### config.mk
export PLATFORM = asap7
export DESIGN_NAME = uart_cmd_ctrl_flat
export DESIGN_NICKNAME = d
export VERILOG_FILES = /design/src/rtl/uart_cmd_ctrl_if.sv /design/src/rtl/uart_cmd_ctrl.sv /design/src/flat_wrapper.sv
export SDC_FILE = /design/constraint.sdc
export NUM_CORES = 1
export LEC_CHECK = 0
export BUFFER_PORTS_ARGS = -buffer_cell BUFx2_ASAP7_75t_R
export CAP_MARGIN = 20
export CORE_ASPECT_RATIO = 0.7
export CORE_MARGIN = 0.5
export CORE_UTILIZATION = 50
export CORNER = BC
export DETAILED_ROUTE_END_ITERATION = 8
export PLACE_DENSITY = 0.74
export RECOVER_POWER = 100
export SETUP_SLACK_MARGIN = 50.0
export SLEW_MARGIN = 20
export SYNTH_ARGS = -nofsm -noshare
export SYNTH_HDL_FRONTEND = slang
export SYNTH_SLANG_ARGS = --single-unit
### constraint.sdc
# times in ps, capacitances in fF
create_clock -name input_clk -period 230 [get_ports input_clk]
set_input_delay 11.5 -clock input_clk [delete_from_list [all_inputs] [get_ports input_clk]]
set_output_delay 11.5 -clock input_clk [all_outputs]
set_load 10 [all_outputs]
### src/rtl/uart_cmd_ctrl_if.sv
// UART byte link and sample-memory read port seen by the command sequencer.
// master = sequencer side, slave = UART_com / sample memory side.
interface uart_cmd_ctrl_if #(
  parameter int ADDR_W = 12
);
  logic [7:0]        rx_data;
  logic              rx_rdy;
  logic              tx_busy;
  logic              trans_en;
  logic [7:0]        data_out;
  logic [ADDR_W-1:0] mem_base;
  logic              mem_rd_en;
  logic [ADDR_W-1:0] mem_addr;
  logic [7:0]        mem_rd_data;

  modport master (
    input  rx_data, rx_rdy, tx_busy, mem_base, mem_rd_data,
    output trans_en, data_out, mem_rd_en, mem_addr
  );

  modport slave (
    output rx_data, rx_rdy, tx_busy, mem_base, mem_rd_data,
    input  trans_en, data_out, mem_rd_en, mem_addr
  );
endinterface

### src/rtl/uart_cmd_ctrl.sv
// Command sequencer: parses opcode/argument frames from UART_com, drives the
// trigger configuration and arm pulse, and streams sample memory back out.
//
// state      | meaning
// IDLE       | waiting for an opcode byte
// GET_ARGS   | collecting argument bytes, idle timeout running
// EXEC       | one cycle: perform action, load response or read counter
// TX_ISSUE   | wait for tx_busy=0, then strobe trans_en once
// TX_WAIT_HI | wait for transmitter to report busy
// TX_WAIT_LO | wait for transmitter to finish; next read byte or done
// RD_REQ     | mem_rd_en strobe with mem_addr
// RD_WAIT    | capture mem_rd_data into data_out
module uart_cmd_ctrl #(
  parameter int ADDR_W         = 12,
  parameter int TIMEOUT_CYCLES = 1000000
) (
  input  logic               input_clk,
  input  logic               reset,
  uart_cmd_ctrl_if.master    bus,
  output logic               arm,
  output logic [7:0]         trig_mask,
  output logic [7:0]         trig_value,
  input  logic [7:0]         status_in,
  output logic               busy,
  output logic               rx_overrun
);

  localparam logic [7:0] OP_ARM    = 8'h01;
  localparam logic [7:0] OP_SET    = 8'h02;
  localparam logic [7:0] OP_READ   = 8'h03;
  localparam logic [7:0] OP_STATUS = 8'h04;
  localparam logic [7:0] ACK_ARM   = 8'hA1;
  localparam logic [7:0] ACK_SET   = 8'hA2;
  localparam logic [7:0] NAK       = 8'hEE;

  localparam int TMO_W = (TIMEOUT_CYCLES > 1) ? $clog2(TIMEOUT_CYCLES) : 1;
  localparam logic [TMO_W-1:0] TMO_LOAD = TMO_W'(TIMEOUT_CYCLES - 1);

  typedef enum logic [2:0] {
    IDLE, GET_ARGS, EXEC, TX_ISSUE, TX_WAIT_HI, TX_WAIT_LO, RD_REQ, RD_WAIT
  } state_t;

  state_t            state_q, state_d;
  logic [7:0]        opcode_q, opcode_d;
  logic [7:0]        arg0_q, arg0_d;
  logic [7:0]        arg1_q, arg1_d;
  logic              arg_idx_q, arg_idx_d;
  logic [TMO_W-1:0]  tmo_q, tmo_d;
  logic [15:0]       rd_cnt_q, rd_cnt_d;
  logic [ADDR_W-1:0] addr_q, addr_d;
  logic [7:0]        data_out_q, data_out_d;
  logic [7:0]        trig_mask_q, trig_mask_d;
  logic [7:0]        trig_value_q, trig_value_d;
  logic              ovr_q, ovr_d;
  logic              start_frame;
  logic              arm_o;
  logic              trans_en_o;
  logic              mem_rd_en_o;

  always_ff @(posedge input_clk or negedge reset) begin
    if (!reset) begin
      state_q      <= IDLE;
      opcode_q     <= '0;
      arg0_q       <= '0;
      arg1_q       <= '0;
      arg_idx_q    <= 1'b0;
      tmo_q        <= '0;
      rd_cnt_q     <= '0;
      addr_q       <= '0;
      data_out_q   <= '0;
      trig_mask_q  <= '0;
      trig_value_q <= '0;
      ovr_q        <= 1'b0;
    end else begin
      state_q      <= state_d;
      opcode_q     <= opcode_d;
      arg0_q       <= arg0_d;
      arg1_q       <= arg1_d;
      arg_idx_q    <= arg_idx_d;
      tmo_q        <= tmo_d;
      rd_cnt_q     <= rd_cnt_d;
      addr_q       <= addr_d;
      data_out_q   <= data_out_d;
      trig_mask_q  <= trig_mask_d;
      trig_value_q <= trig_value_d;
      ovr_q        <= ovr_d;
    end
  end

  always_comb begin
    state_d      = state_q;
    opcode_d     = opcode_q;
    arg0_d       = arg0_q;
    arg1_d       = arg1_q;
    arg_idx_d    = arg_idx_q;
    tmo_d        = tmo_q;
    rd_cnt_d     = rd_cnt_q;
    addr_d       = addr_q;
    data_out_d   = data_out_q;
    trig_mask_d  = trig_mask_q;
    trig_value_d = trig_value_q;
    ovr_d        = ovr_q;
    start_frame  = 1'b0;
    arm_o        = 1'b0;
    trans_en_o   = 1'b0;
    mem_rd_en_o  = 1'b0;

    if (bus.rx_rdy && (state_q != IDLE) && (state_q != GET_ARGS)) begin
      ovr_d = 1'b1;
    end

    unique case (state_q)
      IDLE: begin
        if (bus.rx_rdy) start_frame = 1'b1;
      end
      GET_ARGS: begin
        // A byte landing on the timeout cycle opens a fresh frame.
        if (tmo_q == '0) begin
          state_d = IDLE;
          if (bus.rx_rdy) start_frame = 1'b1;
        end else if (bus.rx_rdy) begin
          tmo_d = TMO_LOAD;
          if (!arg_idx_q) begin
            arg0_d    = bus.rx_data;
            arg_idx_d = 1'b1;
          end else begin
            arg1_d  = bus.rx_data;
            state_d = EXEC;
          end
        end else begin
          tmo_d = tmo_q - 1'b1;
        end
      end
      EXEC: begin
        state_d = TX_ISSUE;
        case (opcode_q)
          OP_ARM: begin
            arm_o      = 1'b1;
            data_out_d = ACK_ARM;
          end
          OP_SET: begin
            trig_mask_d  = arg0_q;
            trig_value_d = arg1_q;
            data_out_d   = ACK_SET;
          end
          OP_READ: begin
            if ({arg0_q, arg1_q} == 16'h0000) begin
              state_d = IDLE;
            end else begin
              rd_cnt_d = {arg0_q, arg1_q};
              addr_d   = bus.mem_base;
              state_d  = RD_REQ;
            end
          end
          OP_STATUS: begin
            data_out_d = status_in;
            ovr_d      = 1'b0;
          end
          default: data_out_d = NAK;
        endcase
      end
      RD_REQ: begin
        mem_rd_en_o = 1'b1;
        state_d     = RD_WAIT;
      end
      RD_WAIT: begin
        data_out_d = bus.mem_rd_data;
        state_d    = TX_ISSUE;
      end
      TX_ISSUE: begin
        if (!bus.tx_busy) begin
          trans_en_o = 1'b1;
          state_d    = TX_WAIT_HI;
        end
      end
      TX_WAIT_HI: begin
        if (bus.tx_busy) state_d = TX_WAIT_LO;
      end
      TX_WAIT_LO: begin
        if (!bus.tx_busy) begin
          if ((opcode_q == OP_READ) && (rd_cnt_q > 16'd1)) begin
            rd_cnt_d = rd_cnt_q - 16'd1;
            addr_d   = addr_q + ADDR_W'(1);
            state_d  = RD_REQ;
          end else begin
            state_d = IDLE;
          end
        end
      end
      default: state_d = IDLE;
    endcase

    if (start_frame) begin
      opcode_d  = bus.rx_data;
      arg_idx_d = 1'b0;
      tmo_d     = TMO_LOAD;
      if ((bus.rx_data == OP_SET) || (bus.rx_data == OP_READ)) state_d = GET_ARGS;
      else                                                     state_d = EXEC;
    end
  end

  assign bus.trans_en  = trans_en_o;
  assign bus.data_out  = data_out_q;
  assign bus.mem_rd_en = mem_rd_en_o;
  assign bus.mem_addr  = addr_q;
  assign arm           = arm_o;
  assign trig_mask     = trig_mask_q;
  assign trig_value    = trig_value_q;
  assign busy          = (state_q != IDLE);
  assign rx_overrun    = ovr_q;

endmodule

### src/flat_wrapper.sv
// flat-port wrapper written by rule: the top's interface ports become plain ports
module uart_cmd_ctrl_flat 
#(
  parameter int ADDR_W         = 12,
  parameter int TIMEOUT_CYCLES = 1000000
)
  (input_clk, reset, arm, trig_mask, trig_value, status_in, busy, rx_overrun, bus_rx_data, bus_rx_rdy, bus_tx_busy, bus_mem_base, bus_mem_rd_data, bus_trans_en, bus_data_out, bus_mem_rd_en, bus_mem_addr);
  uart_cmd_ctrl_if #(.ADDR_W(ADDR_W)) bus_i ();
  input  logic input_clk;
  input  logic reset;
  output logic arm;
  output logic [7:0] trig_mask;
  output logic [7:0] trig_value;
  input  logic [7:0] status_in;
  output logic busy;
  output logic rx_overrun;
  input wire logic [$bits(bus_i.rx_data)-1:0] bus_rx_data;
  input wire logic [$bits(bus_i.rx_rdy)-1:0] bus_rx_rdy;
  input wire logic [$bits(bus_i.tx_busy)-1:0] bus_tx_busy;
  input wire logic [$bits(bus_i.mem_base)-1:0] bus_mem_base;
  input wire logic [$bits(bus_i.mem_rd_data)-1:0] bus_mem_rd_data;
  output wire logic [$bits(bus_i.trans_en)-1:0] bus_trans_en;
  output wire logic [$bits(bus_i.data_out)-1:0] bus_data_out;
  output wire logic [$bits(bus_i.mem_rd_en)-1:0] bus_mem_rd_en;
  output wire logic [$bits(bus_i.mem_addr)-1:0] bus_mem_addr;
  assign bus_i.rx_data = bus_rx_data;
  assign bus_i.rx_rdy = bus_rx_rdy;
  assign bus_i.tx_busy = bus_tx_busy;
  assign bus_i.mem_base = bus_mem_base;
  assign bus_i.mem_rd_data = bus_mem_rd_data;
  assign bus_trans_en = bus_i.trans_en;
  assign bus_data_out = bus_i.data_out;
  assign bus_mem_rd_en = bus_i.mem_rd_en;
  assign bus_mem_addr = bus_i.mem_addr;
  uart_cmd_ctrl #(.ADDR_W(ADDR_W), .TIMEOUT_CYCLES(TIMEOUT_CYCLES)) u_core (.input_clk(input_clk), .reset(reset), .bus(bus_i), .arm(arm), .trig_mask(trig_mask), .trig_value(trig_value), .status_in(status_in), .busy(busy), .rx_overrun(rx_overrun));
endmodule
==> impl_metrics.yaml, run 1 <==
placed_design:
  dp_hpwl_um: 1430
  portBuffers: 80
  dp_cells: 917
  gp_congestion: 0.553
yosys:
  yosys_warnings: 1
  synth_top_area_frac: 0.439
  synthFlopType: "DFFASRHQNx1"
  synthArstFlopShare: 1.00
  syn_area_um2: 87.1
  synthTopCellsByCount: "101 x DFFASRHQNx1, 83 x INVx1, 73 x OA21x2"
  synth_top_cell_by_area: "DFFASRHQNx1"
  ys_types: 35
  ys_top_cells_by_area: "DFFASRHQNx1 44%, OA21x2 8.6%, AO21x1 6.2%, NAND2x1 5.9%, INVx1 4.2%"
  yosysMostFrequentCell: "DFFASRHQNx1"
  syn_area_per_cell_um2: 0.138
  syn_inst: 633
  synth_seq_area_share: 0.439
  synth_seq_cells: 101
sta:
  rsz0062_at_grt: "yes"
  worst_pin_slew_ps: 476
  hold_viol_final: 0
  min_period_ps: 223
  slew_violations: 102
  setup_tns_ps: 0
  finalHoldWorstSlack_ps: 1.84
  post-route-period-util: 0.971
  clock_skew_ps: 4.40
  fmax_ghz: 4.48
  slew_headroom: -0.487
  finalSetupViolCount: 0
global_route:
  grt_pass1_wl_um: 3480
  grt_max_degree: 102
  track_usage: 0.133
  grt_pass1_vias: 6808
  gr-total-overflow: 0
route:
  dr.pass1.iters: 4
  drc: 0
  drtIter0Drc: 125
  wl_per_cell_um: 2.10
  finalWirelength_um: 2250
  vias_per_cell: 7.21
  vias: 7741
  ant_nets: 0
critical_path:
  cp.required_ps: 266
  path_cells: "AND5x1, AND5x1, NOR2x1, OA21x2, BUFx2, OA21x2, OAI22x1"
  max_stage_delay_ps: 50
  reg2reg_setup_slack_ps: 7
  path_class: "register to register"
  worst_setup_path_start_kind: "register"
  critPathCaptureType: "register"
  cp.arrival_ps: 260
  critPathMaxFanout: 5
  slowest_stage: "DFFASRHQNx1"
  startpoint: "u_core.rd_cnt_q[3]$_DFFE_PN0P_"
  rr_startpoint: "u_core.rd_cnt_q[3]$_DFFE_PN0P_"
floorplanning:
  ios: 81
  initial_core_util: 0.513
  coreArea_um2: 170
  fp-row-count: 40
  die_w_um: 16.8
  dieArea_um2: 202
  chipHeight_um: 12.0
clock_tree:
  cts_tree: "done"
  clk_latency_ps: 51
  cts_made_buffers: 9
  htreeDepth: 3
  cts_sinks: 101
  cts.clk_slew.worst_paths_ps: 23
  clk_path_buf_depth: 2
  root_buffer: "BUFx4"
finish:
  multiInputGateArea_um2: 44.5
  num-nets-final: 1029
  areaGrowthSynthToFinish_pct: 36.5
  num_antenna_cells: 0
  final_layout_size_suffix_gt1_frac: 0.450
  seq_area_um2: 38.3
  fill_cells: 818
  final_util: 0.701
  fin_cells: 1074
min_path:
  hold_class: "input port to register"
  hp-start: "status_in[3]"
pwr:
  ir_drop_uv: 23400
  leakagePower_nw: 72.8
  p_per_area_mw_per_mm2: 25000
  p_total_mw: 2.97
status:
  status: "finished, violations left"
  violations: "capacitance limit, slew limit"
job:
  cap_violations: 1
-- cells in the final DEF, fill, tap and decap left out, types with 9 or more instances in the layout --
| master | n |
|---|---|
| OAI22x1 | 9 |
| BUFx4 | 9 |
| INVx1 | 81 |
| OA211x2 | 9 |
| OAI21x1 | 18 |
| OR3x1 | 14 |
| AND2x2 | 16 |
| BUFx2 | 175 |
| TIEHIx1 | 101 |
| AND3x1 | 25 |
| OA21x2 | 74 |
| AO21x1 | 62 |
| BUFx6f | 20 |
| NAND2x1 | 46 |
| AOI21x1 | 16 |
| NAND2x2 | 14 |
| AND4x1 | 20 |
| BUFx3 | 79 |
| DFFASRHQNx1 | 101 |
| NOR2x1 | 16 |
-- per-layer routing --
metal  track usage  routed length, um  share of wire  vias to the layer above
M2           0.344                811           0.36                     4202
M7               0                  0              0                        -
M1               -                  -              -                     2805
M3           0.245               1070           0.47                      686
M6               0                  0              0                        0
M5          0.0216                 32          0.014                        0
M4          0.0484                340           0.15                       48
-- final cells by class --
type	instances	share of cell area
tap	80	0.0196
timing repair buffer	278	0.199
inverter	83	0.0310
sequential	101	0.322
clock buffer	13	0.0146
clock inverter	3	0.00233
tie	101	0.0372
multi-input combinational	415	0.374
-- kinds of logic after synthesis --
| kind of cell | synth area share |
|---|---|
| other cells | 0.000502 |
| flops | 0.439 |
| xor+xnor | 0.00184 |
| simple gates | 0.209 |
| compound gates | 0.270 |
| buf+inv | 0.0790 |
-- worst paths after layout --
kind | endpoint | cells past startpoint
max in group asynchronous | u_core.bus.mem_addr[4]$_DFFE_PN0P_ | 5
max | u_core.rd_cnt_q[8]$_DFFE_PN0P_ | 7
min reg2reg | u_core.rd_cnt_q[3]$_DFFE_PN0P_ | 1
min | u_core.bus.data_out[3]$_DFFE_PN0P_ | 5
max reg2reg | u_core.rd_cnt_q[8]$_DFFE_PN0P_ | 7
min in group asynchronous | u_core.trig_mask[6]$_DFFE_PN0P_ | 5
-- what timing repair did --
item / CTS / global route
gates resized for setup: 68 / 34
setup endpoints to repair: 104 / 104
cloned: 9 / 0
endpoints found under the hold margin: 138 / 4
pin swaps: 53 / 24
setup buffers: 50 / 15
hold buffers: 64 / 3
-- flip-flops by register name (all words and copies together), names as in the netlist --
register             flops
u_core.tmo_q            20
u_core.rd_cnt_q         16
u_core.bus.mem_addr     12
u_core.arg0_q            8
u_core.arg1_q            8
u_core.bus.data_out      8
u_core.opcode_q          8
u_core.trig_mask         8
u_core.trig_value        8
u_core.state_q           3
u_core.arg_idx_q         1
u_core.rx_overrun        1
-- report_power, final --
group          total (mW)  leakage [nW]  internal, mW  switching, mW
clock               0.436          1.66         0.201          0.235
combinational        1.70          59.4         0.809          0.889
sequential          0.835          11.8         0.737         0.0983
total                2.97          72.8          1.75           1.22
-- worst max-delay path: cells and delay by family (launching register included) --
kind	cells	cell delay (ps)
DFF	1	50
and+or+nand+nor	3	81
AOI/OAI and AO/OA	3	53
buffers and inverters	1	22
-- through the flow --
stage / setup slack, ps / cell area (um2)
floorplan: -1.73 / 92.8
CTS: 14.5 / 117
finish: 6.69 / 119
detailed placement: -4.49 / 102
global placement: -0.0362 / 102
global route: 4.72 / 119
(Power assumes the default switching activity.)
==> run 2: changes to the inputs <==
--- a/config.mk
+++ b/config.mk
@@ -9,10 +9,10 @@
 export CAP_MARGIN = 20
 export CORE_ASPECT_RATIO = 0.7
 export CORE_MARGIN = 0.5
-export CORE_UTILIZATION = 50
+export CORE_UTILIZATION = 53
 export CORNER = BC
 export DETAILED_ROUTE_END_ITERATION = 8
-export PLACE_DENSITY = 0.74
+export PLACE_DENSITY = 0.78
 export RECOVER_POWER = 100
 export SETUP_SLACK_MARGIN = 50.0
 export SLEW_MARGIN = 20
==> run 2 against run 1 <==
  * The run now ends clean
  * Cell count rose by 1.6%
  * Sequential power fell by 0.6%
  * Via count rose by 4.2%
  * Sequential share of layout area fell by 1.0 points
  * Setup slack got worse by 3.8 ps
  * Hold slack got worse by 1.4 ps
  * Largest power group unchanged
  * Critical path depth rose by 2
  * Sequential cell count did not move
  * Non-clock buffer count rose by 17
  * Utilization rose by 6.2 points
==> impl_metrics.yaml, run 2 (same netlist as run 1, synthesis figures left out) <==
clock_tree:
  htreeDepth: 3
  clk_path_buf_depth: 2
  clk_latency_ps: 52
  cts.clk_slew.worst_paths_ps: 22
  cts_sinks: 101
  root_buffer: "BUFx4"
  cts_tree: "done"
  cts_made_buffers: 9
sta:
  rsz0062_at_grt: "yes"
  slew_violations: 0
  hold_viol_final: 0
  slew_headroom: 0.189
  setup_tns_ps: 0
  clock_skew_ps: 4.90
  post-route-period-util: 0.988
  min_period_ps: 227
  worst_pin_slew_ps: 259
  worst_slack_ps: 2.84
  fmax_ghz: 4.40
  finalSetupViolCount: 0
pwr:
  leakagePower_nw: 78.6
  ir_drop_uv: 15600
  p_per_area_mw_per_mm2: 25100
  p_total_mw: 3.08
job:
  cap_violations: 0
critical_path:
  critPathCaptureType: "register"
  rr_startpoint: "u_core.state_q[1]$_DFFE_PN0P_"
  path_class: "register to register"
  worst_setup_path_start_kind: "register"
  cp.arrival_ps: 277
  critPathMaxFanout: 4
  path_cells: "BUFx3, BUFx6f, AND2x4, AO21x1, AND2x2, OR4x1, BUFx3, AO21x1, OA31x2"
  crit_family: "simple AND/OR/NAND/NOR gates"
  max_stage_delay_ps: 53
  slowest_stage: "DFFASRHQNx1"
  startpoint: "u_core.state_q[1]$_DFFE_PN0P_"
  cp.required_ps: 280
  critPathBufInv: 3
min_path:
  hp-start: "status_in[2]"
  hold_class: "input port to register"
floorplanning:
  coreArea_um2: 161
  ios: 81
  fp-row-count: 39
  die_w_um: 16.3
  chipHeight_um: 11.7
  dieArea_um2: 191
  initial_core_util: 0.541
finish:
  num-nets-final: 1048
  largest_reg_flops: 20
  top_register: "u_core.tmo_q"
  num_antenna_cells: 0
  final_cell_mix: "148 x BUFx2, 107 x BUFx3, 101 x DFFASRHQNx1, 101 x TIEHIx1, 82 x INVx1"
  final_layout_size_suffix_gt1_frac: 0.468
  fin_cells: 1091
  final_util: 0.763
  final_common_cell: "BUFx2"
  areaGrowthSynthToFinish_pct: 40.9
placed_design:
  place_ws_ps: -1.37
  dp_cells: 927
  portBuffers: 80
  gp_congestion: 0.554
  dp_hpwl_um: 1470
route:
  finalWirelength_um: 2460
  ant_nets: 0
  wl_m2_um: 769
  dr.pass1.iters: 4
  drc: 0
  vias_per_cell: 7.39
  wl_m4_um: 441
  wl_m3_um: 1200
  vias: 8063
  wl_per_cell_um: 2.26
  drtIter0Drc: 218
global_route:
  grt_pass1_vias: 7126
  track_usage: 0.153
  gr-total-overflow: 0
  grt_pass1_wl_um: 3670
  grt_max_degree: 70
status:
  status: "completed"
run 2: repair_timing:
item                                    CTS  global route
cloned                                   10             2
hold buffers                             59             6
hold endpoints to repair                146            10
pin swaps                                58            33
endpoints found under the setup margin  104           104
gates resized for setup                  76            38
setup buffers                            55            16
run 2: cell type report:
| cell class | count | area (um2) |
|---|---|---|
| clock inverters | 3 | 0.233 |
| flip-flops and latches | 101 | 38.3 |
| tie cells | 101 | 4.42 |
| inverters | 83 | 3.65 |
| multi-input cells | 417 | 45.8 |
| fillers | 723 | 38.1 |
| repair buffers | 295 | 26.7 |
| clock buffers | 13 | 1.41 |
| well taps | 78 | 2.27 |
run 2: metrics by stage:
step	cell area, um2	hold WS (ps)
CTS	119	0.0201
floorplan	92.8	-5.40
detailed placement	103	27.9
global route	123	-0.484
global placement	103	27.9
finish	123	0.413
run 2: final timing paths:
check                           slack (ps)                                 end  depth (start not counted)
worst max-delay path                     3       u_core.state_q[0]$_DFFE_PN0P_                          9
worst min-delay path                   0.4  u_core.bus.data_out[2]$_DFFE_PN0P_                          5
worst max register to register           3       u_core.state_q[0]$_DFFE_PN0P_                          9
worst min register to register          43  u_core.bus.mem_addr[3]$_DFFE_PN0P_                          1
max in group asynchronous              106     u_core.trig_mask[6]$_DFFE_PN0P_                          6
min in group asynchronous               18     u_core.trig_mask[4]$_DFFE_PN0P_                          5
run 2: power breakdown:
part | internal [mW] | switching, mW | leakage, nW
combinational | 0.920 | 0.950 | 65.6
clock | 0.151 | 0.229 | 1.24
sequential | 0.734 | 0.0958 | 11.8
total | 1.81 | 1.27 | 78.6
run 2: routing by layer:
metal,vias up,share of wire,track usage
M7,-,0,0
M4,79,0.18,0.0437
M1,2848,-,-
M5,2,0.019,0.0292
M3,886,0.49,0.300
M6,0,0,0
M2,4248,0.31,0.380
run 2: worst min-delay path: cells and delay by family:
kind,cells,cell delay [ps]
buf+inv,2,15
compound gates,3,38
==> run 3: changes to the inputs <==
--- a/config.mk
+++ b/config.mk
@@ -5,14 +5,15 @@
 export SDC_FILE = /design/constraint.sdc
 export NUM_CORES = 1
 export LEC_CHECK = 0
+export ABC_AREA = 1
 export BUFFER_PORTS_ARGS = -buffer_cell BUFx2_ASAP7_75t_R
 export CAP_MARGIN = 20
 export CORE_ASPECT_RATIO = 0.7
 export CORE_MARGIN = 0.5
-export CORE_UTILIZATION = 53
+export CORE_UTILIZATION = 54
 export CORNER = BC
 export DETAILED_ROUTE_END_ITERATION = 8
-export PLACE_DENSITY = 0.78
+export PLACE_DENSITY = 0.79
 export RECOVER_POWER = 100
 export SETUP_SLACK_MARGIN = 50.0
 export SLEW_MARGIN = 20
==> run 3 against run 2 <==
  * Area after synthesis rose by 6.6%
  * Die area up 4.3%
  * Count of clock-buffer cells in the layout unchanged
  * Maximum frequency up 0.40%
  * Combinational power is 47% higher
  * Synthesized cell count grew 10%
  * Utilization rose by 0.86 points
  * Global-route usage fell by 1.3 points
  * Non-clock buffer count rose by 14
  * Via count is 0.42% lower
  * First-iteration DRC count is 37% lower
  * Critical endpoint is now u_core.bus.mem_addr[8]$_DFFE_PN0P_
  * Largest power group unchanged
==> impl_metrics.yaml, run 3 <==
sta:
  finalHoldWorstSlack_ps: 2.43
  min_period_ps: 226
  hold_viol_final: 0
  clock_skew_ps: 5.94
  setup_tns_ps: 0
  rsz0062_at_grt: "yes"
  finalSetupViolCount: 0
  post-route-period-util: 0.984
  slew_violations: 0
  slew_headroom: 0.694
  worst_slack_ps: 3.74
  fmax_ghz: 4.42
  worst_pin_slew_ps: 97.9
yosys:
  synthFlopType: "DFFASRHQNx1"
  synth_top_cell_by_area: "DFFASRHQNx1"
  synth_xor_area_frac: 0.0224
  ys_top_cells_by_area: "DFFASRHQNx1 41%, NAND2x1 8.4%, OAI21x1 8.0%, NOR2x1 7.0%, AO21x1 6.9%"
  ys_types: 35
  synthTopCellsByCount: "101 x DFFASRHQNx1, 95 x INVx1, 89 x NAND2x1"
  yosys_warnings: 1
  syn_area_um2: 92.9
  synth-compound-area-share: 0.232
  synth_seq_cells: 101
  synth_comb_area_leader: "simple AND/OR/NAND/NOR gates"
  yosysMostFrequentCell: "DFFASRHQNx1"
  synth_seq_area_share: 0.412
  synth-simple-area-share: 0.260
  syn_inst: 698
  synth_top_area_frac: 0.412
  synthArstFlopShare: 1.00
  syn_area_per_cell_um2: 0.133
  synthAdderAreaFrac: 0
critical_path:
  cp.required_ps: 268
  critPathMaxFanout: 5
  critPathCaptureType: "register"
  path_cells: "INVx3, NOR2x2, BUFx6f, AND3x4, AOI21x1, INVx3, BUFx6f, NOR2x2, AOI21x1, NOR2x1"
  rr_endpoint: "u_core.bus.mem_addr[8]$_DFFE_PN0P_"
  cp.arrival_ps: 265
  rr_startpoint: "u_core.state_q[1]$_DFFE_PN0P_"
  worst_setup_path_start_kind: "register"
  reg2reg_depth: 10
  reg2reg_setup_slack_ps: 4
  path_class: "register to register"
  slowest_stage: "DFFASRHQNx1"
  max_stage_delay_ps: 53
finish:
  final_common_cell: "BUFx2"
  fin_cells: 1182
  final_layout_size_suffix_gt1_frac: 0.430
  final_util: 0.772
  top_register: "u_core.tmo_q"
  final_cell_mix: "172 x BUFx2, 103 x BUFx3, 101 x DFFASRHQNx1, 101 x TIEHIx1, 85 x INVx1"
  areaGrowthSynthToFinish_pct: 40.0
  largest_reg_flops: 20
  num_antenna_cells: 0
  fill_cells: 732
  num-nets-final: 1137
  postLayoutCellArea_um2: 130
placed_design:
  dpl_cell_area_um2: 110
  portBuffers: 80
  gp_congestion: 0.563
  dp_hpwl_um: 1450
  dp_cells: 992
  place_ws_ps: 5.25
pwr:
  clockPowerShare: 0.103
  p_per_area_mw_per_mm2: 33000
  p_total_mw: 4.30
  comb_power_share: 0.640
  seq_power_share: 0.256
  leakagePower_nw: 80.1
  ir_drop_uv: 16500
  p_int_mw: 2.31
  p_sw_frac: 0.463
  switchingPower_mw: 1.99
clock_tree:
  cts_made_buffers: 9
  clk_latency_ps: 54
  cts_tree: "done"
  cts_sinks: 101
  root_buffer: "BUFx4"
  htreeDepth: 3
  clk_path_buf_depth: 2
  cts.clk_slew.worst_paths_ps: 27
route:
  wl_per_cell_um: 1.98
  drtIter0Drc: 137
  drc: 0
  ant_nets: 0
  dr.pass1.iters: 4
  vias_per_cell: 6.79
  vias: 8029
  finalWirelength_um: 2340
floorplanning:
  ios: 81
  dieArea_um2: 200
  die_w_um: 16.7
  coreArea_um2: 169
  initial_core_util: 0.551
  fp-row-count: 40
  chipHeight_um: 12.0
job:
  cap_violations: 0
global_route:
  track_usage: 0.140
  gr-total-overflow: 0
  grt_max_degree: 36
  grt_pass1_vias: 7476
  grt_pass1_wl_um: 3630
min_path:
  hold_class: "input port to register"
  min_to: "u_core.arg1_q[7]$_DFFE_PN0P_"
  min_path_cells: 4
  hp-start: "bus_rx_data[7]"
status:
  status: "completed"
[run 3: changes by cell type after synthesis, moves of 9 or more]
| cell | previous run | this run |
|---|---|---|
| NOR2x1 | 22 | 74 |
| OA21x2 | 73 | 26 |
| OAI21x1 | 18 | 64 |
| NAND2x1 | 59 | 89 |
| AND2x2 | 16 | 32 |
| OR3x1 | 16 | 0 |
| AND4x1 | 21 | 6 |
| INVx1 | 83 | 95 |
| AO21x1 | 62 | 73 |
| AOI21x1 | 16 | 27 |
| XOR2x2 | 1 | 11 |
| AND3x1 | 31 | 22 |
| OA211x2 | 9 | 0 |
[run 3: how the worst max path moves through the flow]
| stage | start | endpoint |
|---|---|---|
| 2_1_floorplan | u_core.tmo_q[0]$_DFFE_PN0P_ | u_core.arg0_q[7]$_DFFE_PN0P_ |
| 3_3_place_gp | u_core.tmo_q[1]$_DFFE_PN0P_ | u_core.state_q[0]$_DFFE_PN0P_ |
| 3_5_place_dp | u_core.tmo_q[1]$_DFFE_PN0P_ | u_core.state_q[0]$_DFFE_PN0P_ |
| 4_1_cts | u_core.tmo_q[0]$_DFFE_PN0P_ | u_core.arg0_q[5]$_DFFE_PN0P_ |
| 5_1_grt | u_core.state_q[1]$_DFFE_PN0P_ | u_core.tmo_q[9]$_DFFE_PN0P_ |
| 6_report | u_core.state_q[1]$_DFFE_PN0P_ | u_core.bus.mem_addr[8]$_DFFE_PN0P_ |
[run 3: repair_timing]
item                                   4_1_cts  5_1_grt
hold buffers                                78        0
endpoints found under the hold margin       75        0
setup buffers                               66       21
cloned                                       8        1
setup endpoints to repair                  104      104
resized for setup                           86       18
pin swaps                                   56       32
[run 3: layout make-up]
cell class | instances | area, um2 | area share
clock inverter | 3 | 0.277 | 0.00213
inverter | 101 | 4.86 | 0.0373
tap | 80 | 2.33 | 0.0179
multi-input combinational | 473 | 51.5 | 0.396
timing repair inverter | 1 | 0.0729 | 0.000561
clock buffer | 13 | 1.79 | 0.0138
timing repair buffer | 309 | 26.6 | 0.204
tie | 101 | 4.42 | 0.0340
sequential | 101 | 38.3 | 0.294
[run 3: kinds of logic after synthesis]
group                  after synthesis
AO/OA/AOI/OAI                      203
XOR/XNOR                            13
buffers and inverters              125
flip-flops                         101
other                                1
AND/OR/NAND/NOR                    255
[run 3: worst max-delay path: cells and delay by family (launching register included)]
kind,cells,cell delay (ps)
compound gates,2,35
flops,1,53
simple gates,4,55
buf+inv,4,61
[run 3: power groups by stage]
stage               Combinational, mW  Sequential [mW]  Clock, mW
global route                     2.83             1.11      0.462
CTS                              2.62             1.10      0.442
global placement                 2.14             1.14          0
finish                           2.75             1.10      0.445
floorplan                        1.77             1.17          0
detailed placement               2.17             1.15          0
[run 3: per-layer routing]
metal  GRT usage  wire [um]  vias up
M6             0          2        0
M5        0.0234         41        2
M2         0.328        768     4371
M4        0.0398        293       66
M3         0.293       1240      650
M1             -          -     2940
M7             0          0        -
